===== src/rtl/uart_rx_ctrl_if.sv =====
// Checker-side bundle of the UART receive controller: strobes out, checker results in.
// Optional err_cnt member is present only when UART_RX_ERR_CNT_EN is defined.
interface uart_rx_ctrl_if #(
  parameter int unsigned PRESCALE_W = 6,
  parameter int unsigned BIT_CNT_W  = 4
);
  logic                  strt_glitch;
  logic                  par_err;
  logic                  stp_err;
  logic [PRESCALE_W-1:0] edge_cnt;
  logic [BIT_CNT_W-1:0]  bit_cnt;
  logic                  dat_samp_en;
  logic                  deser_en;
  logic                  strt_chk_en;
  logic                  par_chk_en;
  logic                  stp_chk_en;
  logic                  data_valid;
  logic                  par_err_flag;
  logic                  stp_err_flag;
`ifdef UART_RX_ERR_CNT_EN
  logic [7:0]            err_cnt;
`endif

  modport master (
    input  strt_glitch, par_err, stp_err,
    output edge_cnt, bit_cnt, dat_samp_en, deser_en, strt_chk_en,
           par_chk_en, stp_chk_en, data_valid, par_err_flag, stp_err_flag
`ifdef UART_RX_ERR_CNT_EN
    , output err_cnt
`endif
  );

  modport slave (
    output strt_glitch, par_err, stp_err,
    input  edge_cnt, bit_cnt, dat_samp_en, deser_en, strt_chk_en,
           par_chk_en, stp_chk_en, data_valid, par_err_flag, stp_err_flag
`ifdef UART_RX_ERR_CNT_EN
    , input err_cnt
`endif
  );
endinterface


===== src/rtl/uart_rx_ctrl.sv =====
// UART receiver frame sequencer: start detection, edge/bit counting, checker strobes.
// Define UART_RX_ERR_CNT_EN to add the saturating errored-frame counter (chk.err_cnt).
module uart_rx_ctrl #(
  parameter int unsigned DATA_WIDTH = 8,
  parameter int unsigned PRESCALE_W = 6,
  parameter int unsigned BIT_CNT_W  = 4
) (
  input  logic                  CLK,
  input  logic                  RST,
  input  logic                  RX_IN,
  input  logic                  PAR_EN,
  input  logic [PRESCALE_W-1:0] Prescale,
  uart_rx_ctrl_if.master        chk
);
  typedef enum logic [2:0] {IDLE, START, DATA, PARITY, STOP} state_t;

  state_t                state, state_nxt;
  logic [PRESCALE_W-1:0] p_reg, edge_q, presc_legal;
  logic                  pe_reg;
  logic [BIT_CNT_W-1:0]  bit_q;
  logic                  last_edge, data_done;
  logic                  strt_s, deser_s, par_s, stp_s;
  logic                  par_flag_q, stp_flag_q, dv_q;

  always_comb begin
    presc_legal = PRESCALE_W'(8);
    if (Prescale == PRESCALE_W'(16) || Prescale == PRESCALE_W'(32))
      presc_legal = Prescale;
  end

  assign last_edge = (edge_q == p_reg - PRESCALE_W'(1));
  assign data_done = (bit_q == BIT_CNT_W'(DATA_WIDTH));

  always_comb begin
    state_nxt = state;
    strt_s    = 1'b0;
    deser_s   = 1'b0;
    par_s     = 1'b0;
    stp_s     = 1'b0;
    case (state)
      IDLE:   if (!RX_IN) state_nxt = START;
      START:  if (last_edge) begin
                strt_s    = 1'b1;
                state_nxt = chk.strt_glitch ? IDLE : DATA;
              end
      DATA:   if (last_edge) begin
                deser_s = 1'b1;
                if (data_done) state_nxt = pe_reg ? PARITY : STOP;
              end
      PARITY: if (last_edge) begin
                par_s     = 1'b1;
                state_nxt = STOP;
              end
      STOP:   if (last_edge) begin
                stp_s     = 1'b1;
                state_nxt = IDLE;
              end
      default: state_nxt = IDLE;
    endcase
  end

  always_ff @(posedge CLK) begin
    if (RST) begin
      state      <= IDLE;
      edge_q     <= '0;
      bit_q      <= '0;
      p_reg      <= PRESCALE_W'(8);
      pe_reg     <= 1'b0;
      par_flag_q <= 1'b0;
      stp_flag_q <= 1'b0;
      dv_q       <= 1'b0;
    end else begin
      state <= state_nxt;
      dv_q  <= 1'b0;
      if (state == IDLE) begin
        bit_q <= '0;
        // The detection cycle itself counts as edge 0 of the start bit.
        if (!RX_IN) begin
          edge_q     <= PRESCALE_W'(1);
          p_reg      <= presc_legal;
          pe_reg     <= PAR_EN;
          par_flag_q <= 1'b0;
          stp_flag_q <= 1'b0;
        end else begin
          edge_q <= '0;
        end
      end else if (last_edge) begin
        edge_q <= '0;
        bit_q  <= (state_nxt == IDLE) ? '0 : bit_q + BIT_CNT_W'(1);
      end else begin
        edge_q <= edge_q + PRESCALE_W'(1);
      end
      if (par_s) par_flag_q <= chk.par_err;
      if (stp_s) begin
        stp_flag_q <= chk.stp_err;
        dv_q       <= ~chk.stp_err & ~par_flag_q;
      end
    end
  end

`ifdef UART_RX_ERR_CNT_EN
  logic [7:0] err_cnt_q;

  always_ff @(posedge CLK) begin
    if (RST)
      err_cnt_q <= '0;
    else if (stp_s && (chk.stp_err || par_flag_q) && err_cnt_q != 8'hFF)
      err_cnt_q <= err_cnt_q + 8'd1;
  end

  assign chk.err_cnt = err_cnt_q;
`endif

  // Strobes are suppressed while RST is sampled so a frame aborted by reset emits nothing.
  assign chk.strt_chk_en  = strt_s  & ~RST;
  assign chk.deser_en     = deser_s & ~RST;
  assign chk.par_chk_en   = par_s   & ~RST;
  assign chk.stp_chk_en   = stp_s   & ~RST;
  assign chk.dat_samp_en  = (state != IDLE);
  assign chk.edge_cnt     = edge_q;
  assign chk.bit_cnt      = bit_q;
  assign chk.data_valid   = dv_q;
  assign chk.par_err_flag = par_flag_q;
  assign chk.stp_err_flag = stp_flag_q;
endmodule


===== src/flat_wrapper.sv =====
// flat-port wrapper written by rule: the top's interface ports become plain ports
module uart_rx_ctrl_flat 
#(
  parameter int unsigned DATA_WIDTH = 8,
  parameter int unsigned PRESCALE_W = 6,
  parameter int unsigned BIT_CNT_W  = 4
)
  (CLK, RST, RX_IN, PAR_EN, Prescale, chk_strt_glitch, chk_par_err, chk_stp_err, chk_edge_cnt, chk_bit_cnt, chk_dat_samp_en, chk_deser_en, chk_strt_chk_en, chk_par_chk_en, chk_stp_chk_en, chk_data_valid, chk_par_err_flag, chk_stp_err_flag);
  uart_rx_ctrl_if #(.PRESCALE_W(PRESCALE_W), .BIT_CNT_W(BIT_CNT_W)) chk_i ();
  input  logic CLK;
  input  logic RST;
  input  logic RX_IN;
  input  logic PAR_EN;
  input  logic [PRESCALE_W-1:0] Prescale;
  input wire logic [$bits(chk_i.strt_glitch)-1:0] chk_strt_glitch;
  input wire logic [$bits(chk_i.par_err)-1:0] chk_par_err;
  input wire logic [$bits(chk_i.stp_err)-1:0] chk_stp_err;
  output wire logic [$bits(chk_i.edge_cnt)-1:0] chk_edge_cnt;
  output wire logic [$bits(chk_i.bit_cnt)-1:0] chk_bit_cnt;
  output wire logic [$bits(chk_i.dat_samp_en)-1:0] chk_dat_samp_en;
  output wire logic [$bits(chk_i.deser_en)-1:0] chk_deser_en;
  output wire logic [$bits(chk_i.strt_chk_en)-1:0] chk_strt_chk_en;
  output wire logic [$bits(chk_i.par_chk_en)-1:0] chk_par_chk_en;
  output wire logic [$bits(chk_i.stp_chk_en)-1:0] chk_stp_chk_en;
  output wire logic [$bits(chk_i.data_valid)-1:0] chk_data_valid;
  output wire logic [$bits(chk_i.par_err_flag)-1:0] chk_par_err_flag;
  output wire logic [$bits(chk_i.stp_err_flag)-1:0] chk_stp_err_flag;
  assign chk_i.strt_glitch = chk_strt_glitch;
  assign chk_i.par_err = chk_par_err;
  assign chk_i.stp_err = chk_stp_err;
  assign chk_edge_cnt = chk_i.edge_cnt;
  assign chk_bit_cnt = chk_i.bit_cnt;
  assign chk_dat_samp_en = chk_i.dat_samp_en;
  assign chk_deser_en = chk_i.deser_en;
  assign chk_strt_chk_en = chk_i.strt_chk_en;
  assign chk_par_chk_en = chk_i.par_chk_en;
  assign chk_stp_chk_en = chk_i.stp_chk_en;
  assign chk_data_valid = chk_i.data_valid;
  assign chk_par_err_flag = chk_i.par_err_flag;
  assign chk_stp_err_flag = chk_i.stp_err_flag;
  uart_rx_ctrl #(.DATA_WIDTH(DATA_WIDTH), .PRESCALE_W(PRESCALE_W), .BIT_CNT_W(BIT_CNT_W)) u_core (.CLK(CLK), .RST(RST), .RX_IN(RX_IN), .PAR_EN(PAR_EN), .Prescale(Prescale), .chk(chk_i));
endmodule

===== config.mk =====
export PLATFORM = asap7
export DESIGN_NAME = uart_rx_ctrl_flat
export DESIGN_NICKNAME = d
export VERILOG_FILES = /design/src/rtl/uart_rx_ctrl_if.sv /design/src/rtl/uart_rx_ctrl.sv /design/src/flat_wrapper.sv
export SDC_FILE = /design/constraint.sdc
export NUM_CORES = 1
export LEC_CHECK = 0
export BUFFER_PORTS_ARGS = -buffer_cell BUFx2_ASAP7_75t_R
export CORE_AREA = 3 3 10.5 9.9
export CORNER = BC
export DETAILED_ROUTE_END_ITERATION = 10
export DIE_AREA = 0 0 13.5 12.9
export HOLD_SLACK_MARGIN = 15.0
export PLACE_DENSITY = 0.53
export SKIP_CTS_REPAIR_TIMING = 1
export SLEW_MARGIN = 25
export SYNTH_ARGS = -nofsm -noshare
export SYNTH_HDL_FRONTEND = slang
export SYNTH_SLANG_ARGS = --single-unit

===== constraint.sdc =====
# times in ps, capacitances in fF
create_clock -name CLK -period 580 [get_ports CLK]
set_input_delay 29 -clock CLK [delete_from_list [all_inputs] [get_ports CLK]]
set_output_delay 29 -clock CLK [all_outputs]
set_load 2 [all_outputs]

Yosys cells after proc, flatten, opt, wreduce, memory -nomap -nowiden
Cells that the tools add are included.
- reductions and logical operators: 11
- bitwise gates (word level): 10
- muxes and demuxes: 23
- $add $sub $neg: 3
- eq/ne operators: 10
- operators with widths (cell ; number):
    $mux W3 ; 7
    $mux W6 ; 3
    $pmux W3 S5 ; 1
    $mux W1 ; 10
    $add A6 B1 Y6 const B ; 1
    $eq A3 B2 Y1 const B ; 2
    $eq A6 B5 Y1 const B ; 1
    $eq A6 B6 Y1 ; 1
    $eq A6 B6 Y1 const B ; 1
    $logic_not A3 Y1 ; 2
    $reduce_and A2 Y1 ; 3
    $sub A6 B1 Y6 const B ; 1
    $and A1 B1 Y1 ; 5
    $not A1 Y1 ; 5
    $add A4 B1 Y4 const B ; 1
    $eq A4 B4 Y1 const B ; 1
    $mux W4 ; 1
    $ne A2 B1 Y1 const B ; 2
    $reduce_bool A2 Y1 ; 2
    $reduce_or A2 Y1 ; 2
    $eq A3 B1 Y1 const B ; 1
    $eq A3 B3 Y1 const B ; 1
    $reduce_bool A3 Y1 ; 1
    $mux W2 ; 1
    $logic_or A1 B1 Y1 ; 1
- output and inout bits: 18
- bits of input ports: 13
- bits in registers: 23

Depth between registers and ports, before layout
Gate-level depths: netlist of run 1.
- depth after elaboration: 6
- gate-level depth with buffers: 7
- mapped depth without buffers: 5

Worst setup path before layout of run 1
No wires, ideal clock.
- kind: flip-flop to output port
- start: register u_core.p_reg[3]
- end: output chk_deser_en
- stages on the path, launching flop included: 7
- required time: 551.0 ps
- data arrival time: 181.2 ps
- slack: 369.8 ps
- path through: DFFHQNx1 -> XOR2x2 -> AOI221x1 -> OR3x2 -> BUFx6f -> NOR2x2 -> AND4x2
- word-level cells in the longest chain between the ends: 5
- ends and longest elaborated chain (item ; line ; source):
    from (decl) ; uart_rx_ctrl.sv:18 ; logic [PRESCALE_W-1:0] p_reg, edge_q, presc_legal;
    from (signal assigned) ; uart_rx_ctrl.sv:80 ; p_reg <= presc_legal;
    $sub A6 B1 Y6 ; uart_rx_ctrl.sv:31 ; assign last_edge = (edge_q == p_reg - PRESCALE_W'(1));
    $eq A6 B6 Y1 ; uart_rx_ctrl.sv:31 ;
    $mux W1 ; uart_rx_ctrl.sv:46 ; DATA: if (last_edge) begin
    $mux W1 ; uart_rx_ctrl.sv:40 ; case (state)
    $and A1 B1 Y1 ; uart_rx_ctrl.sv:116 ; assign chk.deser_en = deser_s & ~RST;
    to (decl) ; flat_wrapper.sv:21 ; output wire logic [$bits(chk_i.deser_en)-1:0] chk_deser_en;
No other way between the ends.

Final worst setup path of run 1
- start: register u_core.p_reg[3]
- end: output chk_strt_chk_en
- word-level cells in the longest chain between the ends: 5
- ends and longest elaborated chain (item ; line ; source):
    $sub A6 B1 Y6 ; uart_rx_ctrl.sv:31 ;
    $eq A6 B6 Y1 ; uart_rx_ctrl.sv:31 ;
    $mux W1 ; uart_rx_ctrl.sv:42 ; START: if (last_edge) begin
    $mux W1 ; uart_rx_ctrl.sv:40 ;
    $and A1 B1 Y1 ; uart_rx_ctrl.sv:115 ; assign chk.strt_chk_en = strt_s & ~RST;
    to (decl) ; flat_wrapper.sv:22 ; output wire logic [$bits(chk_i.strt_chk_en)-1:0] chk_strt_chk_en;
No other way between the ends.

==> results of run 1 <==
-- cells by family after synthesis --
logic type,synth area share
buffers and inverters,0.102
flip-flops,0.346
XOR/XNOR,0.0674
AND/OR/NAND/NOR,0.328
AO/OA/AOI/OAI,0.156
-- layer usage --
layer / vias to the layer above / part of all wire / GRT usage
M5: 2 / 0.056 / 0.00977
M6: 0 / 0 / 0
M1: 512 / - / -
M7: - / 0 / 0
M2: 619 / 0.36 / 0.0465
M4: 28 / 0.13 / 0.0242
M3: 59 / 0.45 / 0.0502
-- metrics by stage --
| step | instances | power (mW) | worst slack (ps) | cell area (µm²) | utilization |
|---|---|---|---|---|---|
| after detailed placement | 211 | 0.0667 | 348 | 19.9 | 0.412 |
| after floorplan | 139 | 0.0634 | 370 | 16.9 | - |
| after CTS | 214 | 0.0879 | 306 | 20.1 | 0.417 |
| after global placement | 211 | 0.0666 | 352 | 19.9 | 0.412 |
| final | 216 | 0.0874 | 307 | 20.3 | 0.420 |
| after global routing | 216 | 0.0900 | 299 | 20.3 | 0.420 |
-- how the worst max path moves through the flow --
stage / from / end / slack [ps] / cells past startpoint
after global placement: u_core.p_reg[3] / chk_deser_en / 352 / 6
after global routing: u_core.p_reg[3] / chk_strt_chk_en / 299 / 6
after CTS: u_core.p_reg[3] / chk_strt_chk_en / 306 / 6
after floorplan: u_core.p_reg[3] / chk_deser_en / 370 / 6
final: u_core.p_reg[3] / chk_strt_chk_en / 307 / 6
after detailed placement: u_core.p_reg[3] / chk_strt_chk_en / 348 / 6
-- synthesized netlist by cell type, drive strengths merged --
cell type	n	area, µm²
XOR2	3	0.496
AND3	10	0.875
AO21	3	0.262
NAND3	1	0.160
DFFHQN	20	5.83
AND2	10	0.875
OR3	9	0.860
OAI21	5	0.583
AOI21	3	0.350
AND4	6	0.656
OA21	4	0.408
XNOR2	4	0.642
INV	27	1.18
AO221	1	0.160
BUF	6	0.539
OA211	2	0.233
AND5	1	0.117
OR4	4	0.423
OR2	4	0.379
OA31	2	0.437
AOI221	1	0.204
NOR2	7	0.671
NAND2	6	0.525
-- worst register-to-register path: cells and delay by family, from the launching register on --
kind                      cells  stage delay [ps]
and+or+nand+nor               1               46
DFF                           1               54
AOI/OAI and AO/OA             3               72
xor gates and xnor gates      1               31
-- final cells by class --
| type | instances | share of cell area |
|---|---|---|
| Clock buffer | 3 | 0.0108 |
| Inverter | 27 | 0.0582 |
| Multi-Input combinational cell | 86 | 0.459 |
| Sequential cell | 20 | 0.288 |
| Tap cell | 48 | 0.0690 |
| Timing Repair Buffer | 32 | 0.115 |
-- power by group through the flow --
| stage | logic [mW] | registers (mW) | clock network (mW) |
|---|---|---|---|
| 2_1_floorplan | 0.00810 | 0.0553 | 0 |
| 3_3_place_gp | 0.0106 | 0.0559 | 0 |
| 5_1_grt | 0.0115 | 0.0540 | 0.0245 |
| 3_5_place_dp | 0.0108 | 0.0560 | 0 |
| 4_1_cts | 0.0108 | 0.0538 | 0.0233 |
| 6_report | 0.0109 | 0.0538 | 0.0226 |
-- placed cells by master (no fill, tap or decap), drive strengths merged, types with 5 or more instances in the layout --
cell type	count
BUF	35
INV	27
DFFHQN	20
AND3	10
AND2	10
OR3	9
NOR2	7
NAND2	6
AND4	6
OAI21	5
==> impl_metrics.yaml, run 1 <==
synthesis:
  syn-num-nets: 152
  synth-seq-area-share: 0.346
  ys_types: 32
  synthCells: 139
  ys_seq_elements: 20
  syn_avg_cell_area_um2: 0.121
  ys_warn_count: 1
  syn-cell-area_um2: 16.9
power_and_ir_drop:
  p_switching_mw: 0.0221
  pwr-share-comb: 0.125
  p_int_mw: 0.0652
  power.density_nw_per_um2: 4310
  p_seq_frac: 0.616
  switching_share: 0.253
  pwr-share-clk: 0.259
  vdd_drop_max_mv: 0.915
  power.leakage_nw: 12.6
critical_path:
  cpPeakStageDelay_ps: 54
  r2r_end: "u_core.chk.bit_cnt[2]"
  crit_family: "simple AND/OR/NAND/NOR gates"
  cp_data_arrival_time_ps: 244
  cp-end-kind: "output port"
  critPathLaunchType: "flop"
  worstSetupPathType: "flop to output port"
  r2r_slack_ps: 377
  reg2regPathDepth: 5
  required_ps: 551
  crit_chain: "XOR2x2 -> AOI221x1 -> OR3x2 -> NOR2x2 -> AND4x2 -> BUFx2"
  cp_num_buf_inv: 1
  crit_fanout: 14
  cp_slowest_cell: "DFFHQNx1"
  r2r-start: "u_core.p_reg[3]"
floorplan:
  die_h_um: 12.9
  core_um2: 48.3
  die_area_um2: 174
  ios: 31
  start_util: 0.349
  die_w_um: 13.5
  rows: 24
global_routing:
  grt_max_degree: 15
  grt_overflow: 0
  grt_pass1_wl_um: 584
  grtUsageTotal: 0.0265
  grt_pass1_vias: 1195
clocking:
  clock_latency_ps: 34
  cts_buffer_depth: 2
  clkTransAtPathRegs_ps: 24
  h-tree-depth: 1
  cts_sinks: 20
  cts_made_buffers: 3
  cts_root_buf: "BUFx2"
  cts_tree: "built"
timing:
  hold_viol: 0
  maxSlewHeadroom: 0.818
  timing.final.crit_share: 0.471
  worst_pin_slew_ps: 58.1
  fin_crit_ps: 273
  drv_slew: 0
  hold_slack_ps: 15.5
  clock-skew-final_ps: 2.23
  fin_setup_tns_ps: 0
  setup_viol: 0
  fmax_ghz: 3.66
  rsz0062_at_grt: "false"
run_status:
  status: "finished, final reports clean"
routing:
  remaining_drc_errors: 0
  post_drt_wl_per_cell_um: 1.73
  drtAntennaViolNets: 0
  drtIter0Drc: 47
  drt_wl_total_um: 373
  wl_m3_um: 168
  wl_m4_um: 50
  drt_pass1_iterations: 2
  vias_per_cell: 5.65
  wl_m2_um: 133
  vias: 1220
final_layout:
  largest_reg_flops: 6
  antenna_cells: 0
  multi_input_area_um2: 9.32
  nets: 183
  final-seq-area_um2: 5.83
  drive_gt1_frac: 0.429
  fillers: 262
  area_growth_pct: 20.2
place:
  hpwlAfterDp_um: 313
  gp_routability_congestion: 0.476
  io_buffers: 30
hold_path:
  hold_depth: 4
  worst_hold_startpoint: "chk_par_err"
  hold_path_class: "input port to flop"
  hold_path_end: "u_core.chk.par_err_flag"
flow_run:
  maxCapViolations: 0
No activity file was read; power rests on OpenSTA's default activity.
==> run 2, diff against run 1 <==
- PLACE_DENSITY: 0.53 -> 0.55
- clock period: 580 -> 250 ps (I/O delays scaled with it)
==> run 2 against run 1 <==
Combinational power rose to 2.6 times the previous value. Global-route usage down 0.17 points. Setup slack worse by 300 ps. Die area stayed put. Non-clock buffer count rose by 17.
==> impl_metrics.yaml, run 2 (synthesis results as in run 1) <==
routing:
  remaining_drc_errors: 0
  drt_wl_total_um: 379
  vias: 1280
  drt_pass1_iterations: 3
  drtIter0Drc: 25
  post_drt_wl_per_cell_um: 1.62
  drtAntennaViolNets: 0
  vias_per_cell: 5.47
global_routing:
  grtUsageTotal: 0.0248
  grt_overflow: 0
  gr-usage-m3: 0.0453
  grt_pass1_wl_um: 548
  grt_max_degree: 15
  grtUsagem4: 0.0214
  busiest_layer: "M3"
  grt_pass1_vias: 1167
  m2_usage: 0.0445
critical_path:
  cpPeakStageDelay_ps: 54
  crit_chain: "XOR2x2 -> AOI221x1 -> OR3x2 -> NOR2x2 -> AND4x2 -> BUFx2"
  worstSetupStartpoint: "u_core.p_reg[3]"
  required_ps: 238
  cp_data_arrival_time_ps: 227
  r2r-start: "u_core.p_reg[3]"
  critPathLaunchType: "flop"
  cp_slowest_cell: "DFFHQNx2"
  worstSetupPathType: "flop to output port"
  cp-end-kind: "output port"
  crit_fanout: 5
clocking:
  cts_made_buffers: 3
  cts_root_buf: "BUFx2"
  h-tree-depth: 1
  clkTransAtPathRegs_ps: 24
  cts_buffer_depth: 2
  clock_latency_ps: 34
  cts_sinks: 20
  cts_tree: "built"
power_and_ir_drop:
  power.leakage_nw: 14.2
  power.density_nw_per_um2: 9450
  vdd_drop_max_mv: 2.19
floorplan:
  die_w_um: 13.5
  ios: 31
  core_um2: 48.3
  start_util: 0.349
  rows: 24
  die_h_um: 12.9
  die_area_um2: 174
place:
  hpwlAfterDp_um: 303
  io_buffers: 30
  gp_routability_congestion: 0.476
timing:
  drv_slew: 0
  maxSlewHeadroom: 0.813
  rsz0062_at_grt: "false"
  fmax_ghz: 4.17
  setup_viol: 0
  fin_setup_tns_ps: 0
  fin_crit_ps: 240
  timing.final.crit_share: 0.959
  clock-skew-final_ps: 2.94
  worst_pin_slew_ps: 59.7
  hold_slack_ps: 18.2
  hold_viol: 0
final_layout:
  area_growth_pct: 28.7
  fillers: 276
  final_common_cell: "BUFx2"
  final-seq-area_um2: 5.85
  multi_input_area_um2: 9.40
  drive_gt1_frac: 0.484
  antenna_cells: 0
  final_cell_mix: "BUFx2 (46), INVx1 (27), DFFHQNx1 (19), AND3x1 (10), AND2x2 (10)"
  largest_reg_flops: 6
  nets: 201
hold_path:
  worst_hold_startpoint: "Prescale[5]"
  hold_path_class: "input port to flop"
flow_run:
  maxCapViolations: 0
run_status:
  status: "finished, final reports clean"
## run 2: cell count changes in the layout (fill, tap and decap cells not counted)
cell / delta
DFFHQNx1: -1
OR3x1: +1
DFFHQNx2: +1
BUFx3: +6
BUFx2: +11
## run 2: where the power goes
part	internal, mW	leakage [nW]	switching (mW)	total, mW
clock	0.0165	0.130	0.0357	0.0522
sequential	0.122	3.26	0.00307	0.125
combinational	0.0151	10.8	0.0129	0.0280
## run 2: layout make-up
class / instances / share of cell area
Inverter: 27 / 0.0544
Timing Repair Buffer: 49 / 0.169
Sequential cell: 20 / 0.269
Tap cell: 48 / 0.0645
Clock buffer: 3 / 0.0101
Multi-Input combinational cell: 87 / 0.433
## run 2: metrics by stage
step | power (mW) | area [µm²] | std cells | utilization | worst slack (ps)
floorplan | 0.147 | 16.9 | 139 | - | 56.3
global placement | 0.154 | 19.9 | 211 | 0.412 | 38.3
detailed placement | 0.155 | 19.9 | 211 | 0.412 | 35.3
CTS | 0.203 | 20.1 | 214 | 0.417 | -5.33
global route | 0.211 | 21.7 | 234 | 0.450 | 1.66
finish | 0.205 | 21.7 | 234 | 0.450 | 10.2
## run 2: critical path: cells and delay by family (launching register included)
family | cells | cell delay (ps)
and+or+nand+nor | 3 | 76
DFF | 1 | 54
xor gates and xnor gates | 1 | 28
AOI/OAI and AO/OA | 1 | 17
buffers and inverters | 1 | 16
## run 2: metal layers
| metal | part of all wire | vias up | wire (µm) |
|---|---|---|---|
| M1 | - | 550 | - |
| M2 | 0.35 | 648 | 131 |
| M3 | 0.46 | 62 | 173 |
| M4 | 0.13 | 20 | 49 |
| M5 | 0.063 | 0 | 24 |
| M6 | 0 | 0 | 0 |
| M7 | 0 | - | 0 |
## run 2: path summary, 6_finish.rpt
check                           slack, ps                      end  cells after the start
worst min register to register         48    u_core.chk.bit_cnt[3]                      2
worst max register to register         31  u_core.chk.par_err_flag                      8
worst max-delay path                   10          chk_strt_chk_en                      6
worst min-delay path                   18          u_core.p_reg[4]                      5
==> run 3, diff against run 2 <==
- CORE_AREA: 3 3 10.5 9.9 -> 1 1 8.5 7.9
- DIE_AREA: 0 0 13.5 12.9 -> 0 0 9.5 8.9
==> run 3 against run 2 <==
Combinational power increased by 1%. Register-to-register slack improved by 19 ps. Utilization fell by 1.0 points. Final cell count grew 2.6%. Maximum frequency shrank 0.99%. Flip-flop and latch count unchanged. Clock skew shrank 0.80 ps. Routed wire length down 20%. Via count is 1.0% higher. Sequential power is essentially flat. Setup slack worse by 2.4 ps. Hold slack worse by 2.0 ps. Critical path type unchanged. Critical endpoint unchanged. Highest routed layer unchanged.
==> impl_metrics.yaml, run 3 (synthesis results as in run 1) <==
clocking:
  cts_tree: "built"
  cts_root_buf: "BUFx2"
  clock_latency_ps: 34
  clkTransAtPathRegs_ps: 25
  h-tree-depth: 1
  cts_buffer_depth: 2
  cts_made_buffers: 3
  cts_sinks: 20
power_and_ir_drop:
  vdd_drop_max_mv: 2.25
  total_power_mw: 0.206
  pwr-share-clk: 0.256
  p_int_mw: 0.154
  switching_share: 0.253
  power.leakage_nw: 14.7
  power.density_nw_per_um2: 9330
  p_seq_frac: 0.606
  p_switching_mw: 0.0522
  pwr-share-comb: 0.138
global_routing:
  grt_pass1_wl_um: 468
  grt_pass1_vias: 1112
  grt_max_degree: 15
  grt_overflow: 0
  grtUsageTotal: 0.0437
timing:
  worst_pin_slew_ps: 58.5
  clock-skew-final_ps: 2.14
  timing.final.ws_setup_ps: 7.81
  hold_viol: 0
  timing.final.crit_share: 0.969
  maxSlewHeadroom: 0.817
  drv_slew: 0
  hold_slack_ps: 16.1
  fmax_ghz: 4.13
  fin_crit_ps: 242
  setup_viol: 0
flow_run:
  maxCapViolations: 0
final_layout:
  antenna_cells: 0
  area_growth_pct: 31.0
  final-seq-area_um2: 5.85
  multi_input_area_um2: 9.40
  nets: 205
  drive_gt1_frac: 0.495
  fillers: 261
  final_cell_mix: "BUFx2 (47), INVx1 (27), DFFHQNx1 (19), AND3x1 (10), AND2x2 (10)"
  largest_reg_flops: 6
  final_area_um2: 22.1
  final_common_cell: "BUFx2"
  final_core_util: 0.439
hold_path:
  hold_path_end: "u_core.chk.par_err_flag"
  hold_depth: 4
  worst_hold_startpoint: "RST"
  hold_path_class: "input port to flop"
critical_path:
  cpPeakStageDelay_ps: 54
  r2r-start: "u_core.p_reg[3]"
  worstSetupPathType: "flop to output port"
  cp_slowest_cell: "DFFHQNx2"
  crit_fanout: 6
  r2r_slack_ps: 50
  cp_num_buf_inv: 1
  crit_chain: "XOR2x2 -> AOI221x1 -> OR3x2 -> NOR2x2 -> AND4x2 -> BUFx2"
  r2r_end: "u_core.chk.data_valid"
  cp-end-kind: "output port"
  reg2regPathDepth: 6
  required_ps: 238
  cp_data_arrival_time_ps: 230
  critPathLaunchType: "flop"
  crit_family: "simple AND/OR/NAND/NOR gates"
place:
  io_buffers: 30
  pre_cts_ws_ps: 35.8
  hpwlAfterDp_um: 239
  gp_routability_congestion: 0.489
  place_area_um2: 20.0
routing:
  wl_m2_um: 125
  drtAntennaViolNets: 0
  post_drt_wl_per_cell_um: 1.27
  wl_m4_um: 21
  wl_m3_um: 144
  vias: 1293
  drtIter0Drc: 13
  drt_pass1_iterations: 3
  drt_wl_total_um: 305
  vias_per_cell: 5.39
  top_layer_used: "M5"
  remaining_drc_errors: 0
floorplan:
  start_util: 0.335
  rows: 25
  die_w_um: 9.50
  core_um2: 50.3
  die_area_um2: 84.6
  ios: 31
  die_h_um: 8.90
run_status:
  status: "finished, final reports clean"
==> run 3: cell count changes in the layout (fill, tap and decap cells not counted) <==
cell,delta
BUFx2,+1
BUFx3,+3
==> run 3: worst register-to-register path, stage delays in order (launching register included) <==
cell and delay, ps:
DFFHQNx2 54, XOR2x2 29, AOI221x1 18, OR3x2 38, NOR2x2 15, AND4x2 26
BUFx2 13
==> run 3: final cells by class <==
class,instances,share of cell area
Timing Repair Buffer,53,0.181
Clock buffer,3,0.00989
Sequential cell,20,0.265
Tap cell,50,0.0660
Inverter,27,0.0534
Multi-Input combinational cell,87,0.425
==> run 3: worst max path at each step <==
stage | start | depth (start not counted) | endpoint | slack, ps
floorplan | u_core.p_reg[3] | 6 | chk_deser_en | 56
global placement | u_core.p_reg[3] | 6 | chk_deser_en | 39
detailed placement | u_core.p_reg[3] | 6 | chk_deser_en | 36
CTS | u_core.p_reg[3] | 6 | chk_strt_chk_en | -5
global route | u_core.p_reg[3] | 6 | chk_deser_en | -0.1
finish | u_core.p_reg[3] | 6 | chk_strt_chk_en | 8
==> run 3: power groups by stage <==
stage               registers, mW  logic [mW]  clock network [mW]
floorplan                   0.128      0.0188                   0
global placement            0.130      0.0244                   0
detailed placement          0.130      0.0245                   0
CTS                         0.125      0.0245              0.0539
global route                0.125      0.0297              0.0578
finish                      0.125      0.0284              0.0528
==> run 3: per-layer routing <==
layer,global-route usage,up-vias
M1,-,558
M4,0.0187,20
M2,0.0923,658
M7,0,-
M6,0,0
M5,0.0216,0
M3,0.0813,57
==> run 3: metrics by stage <==
step / cells / setup TNS [ps]
finish: 240 / 0
CTS: 216 / -9.56
detailed placement: 213 / 0
floorplan: 139 / 0
global route: 240 / -0.124
global placement: 213 / 0
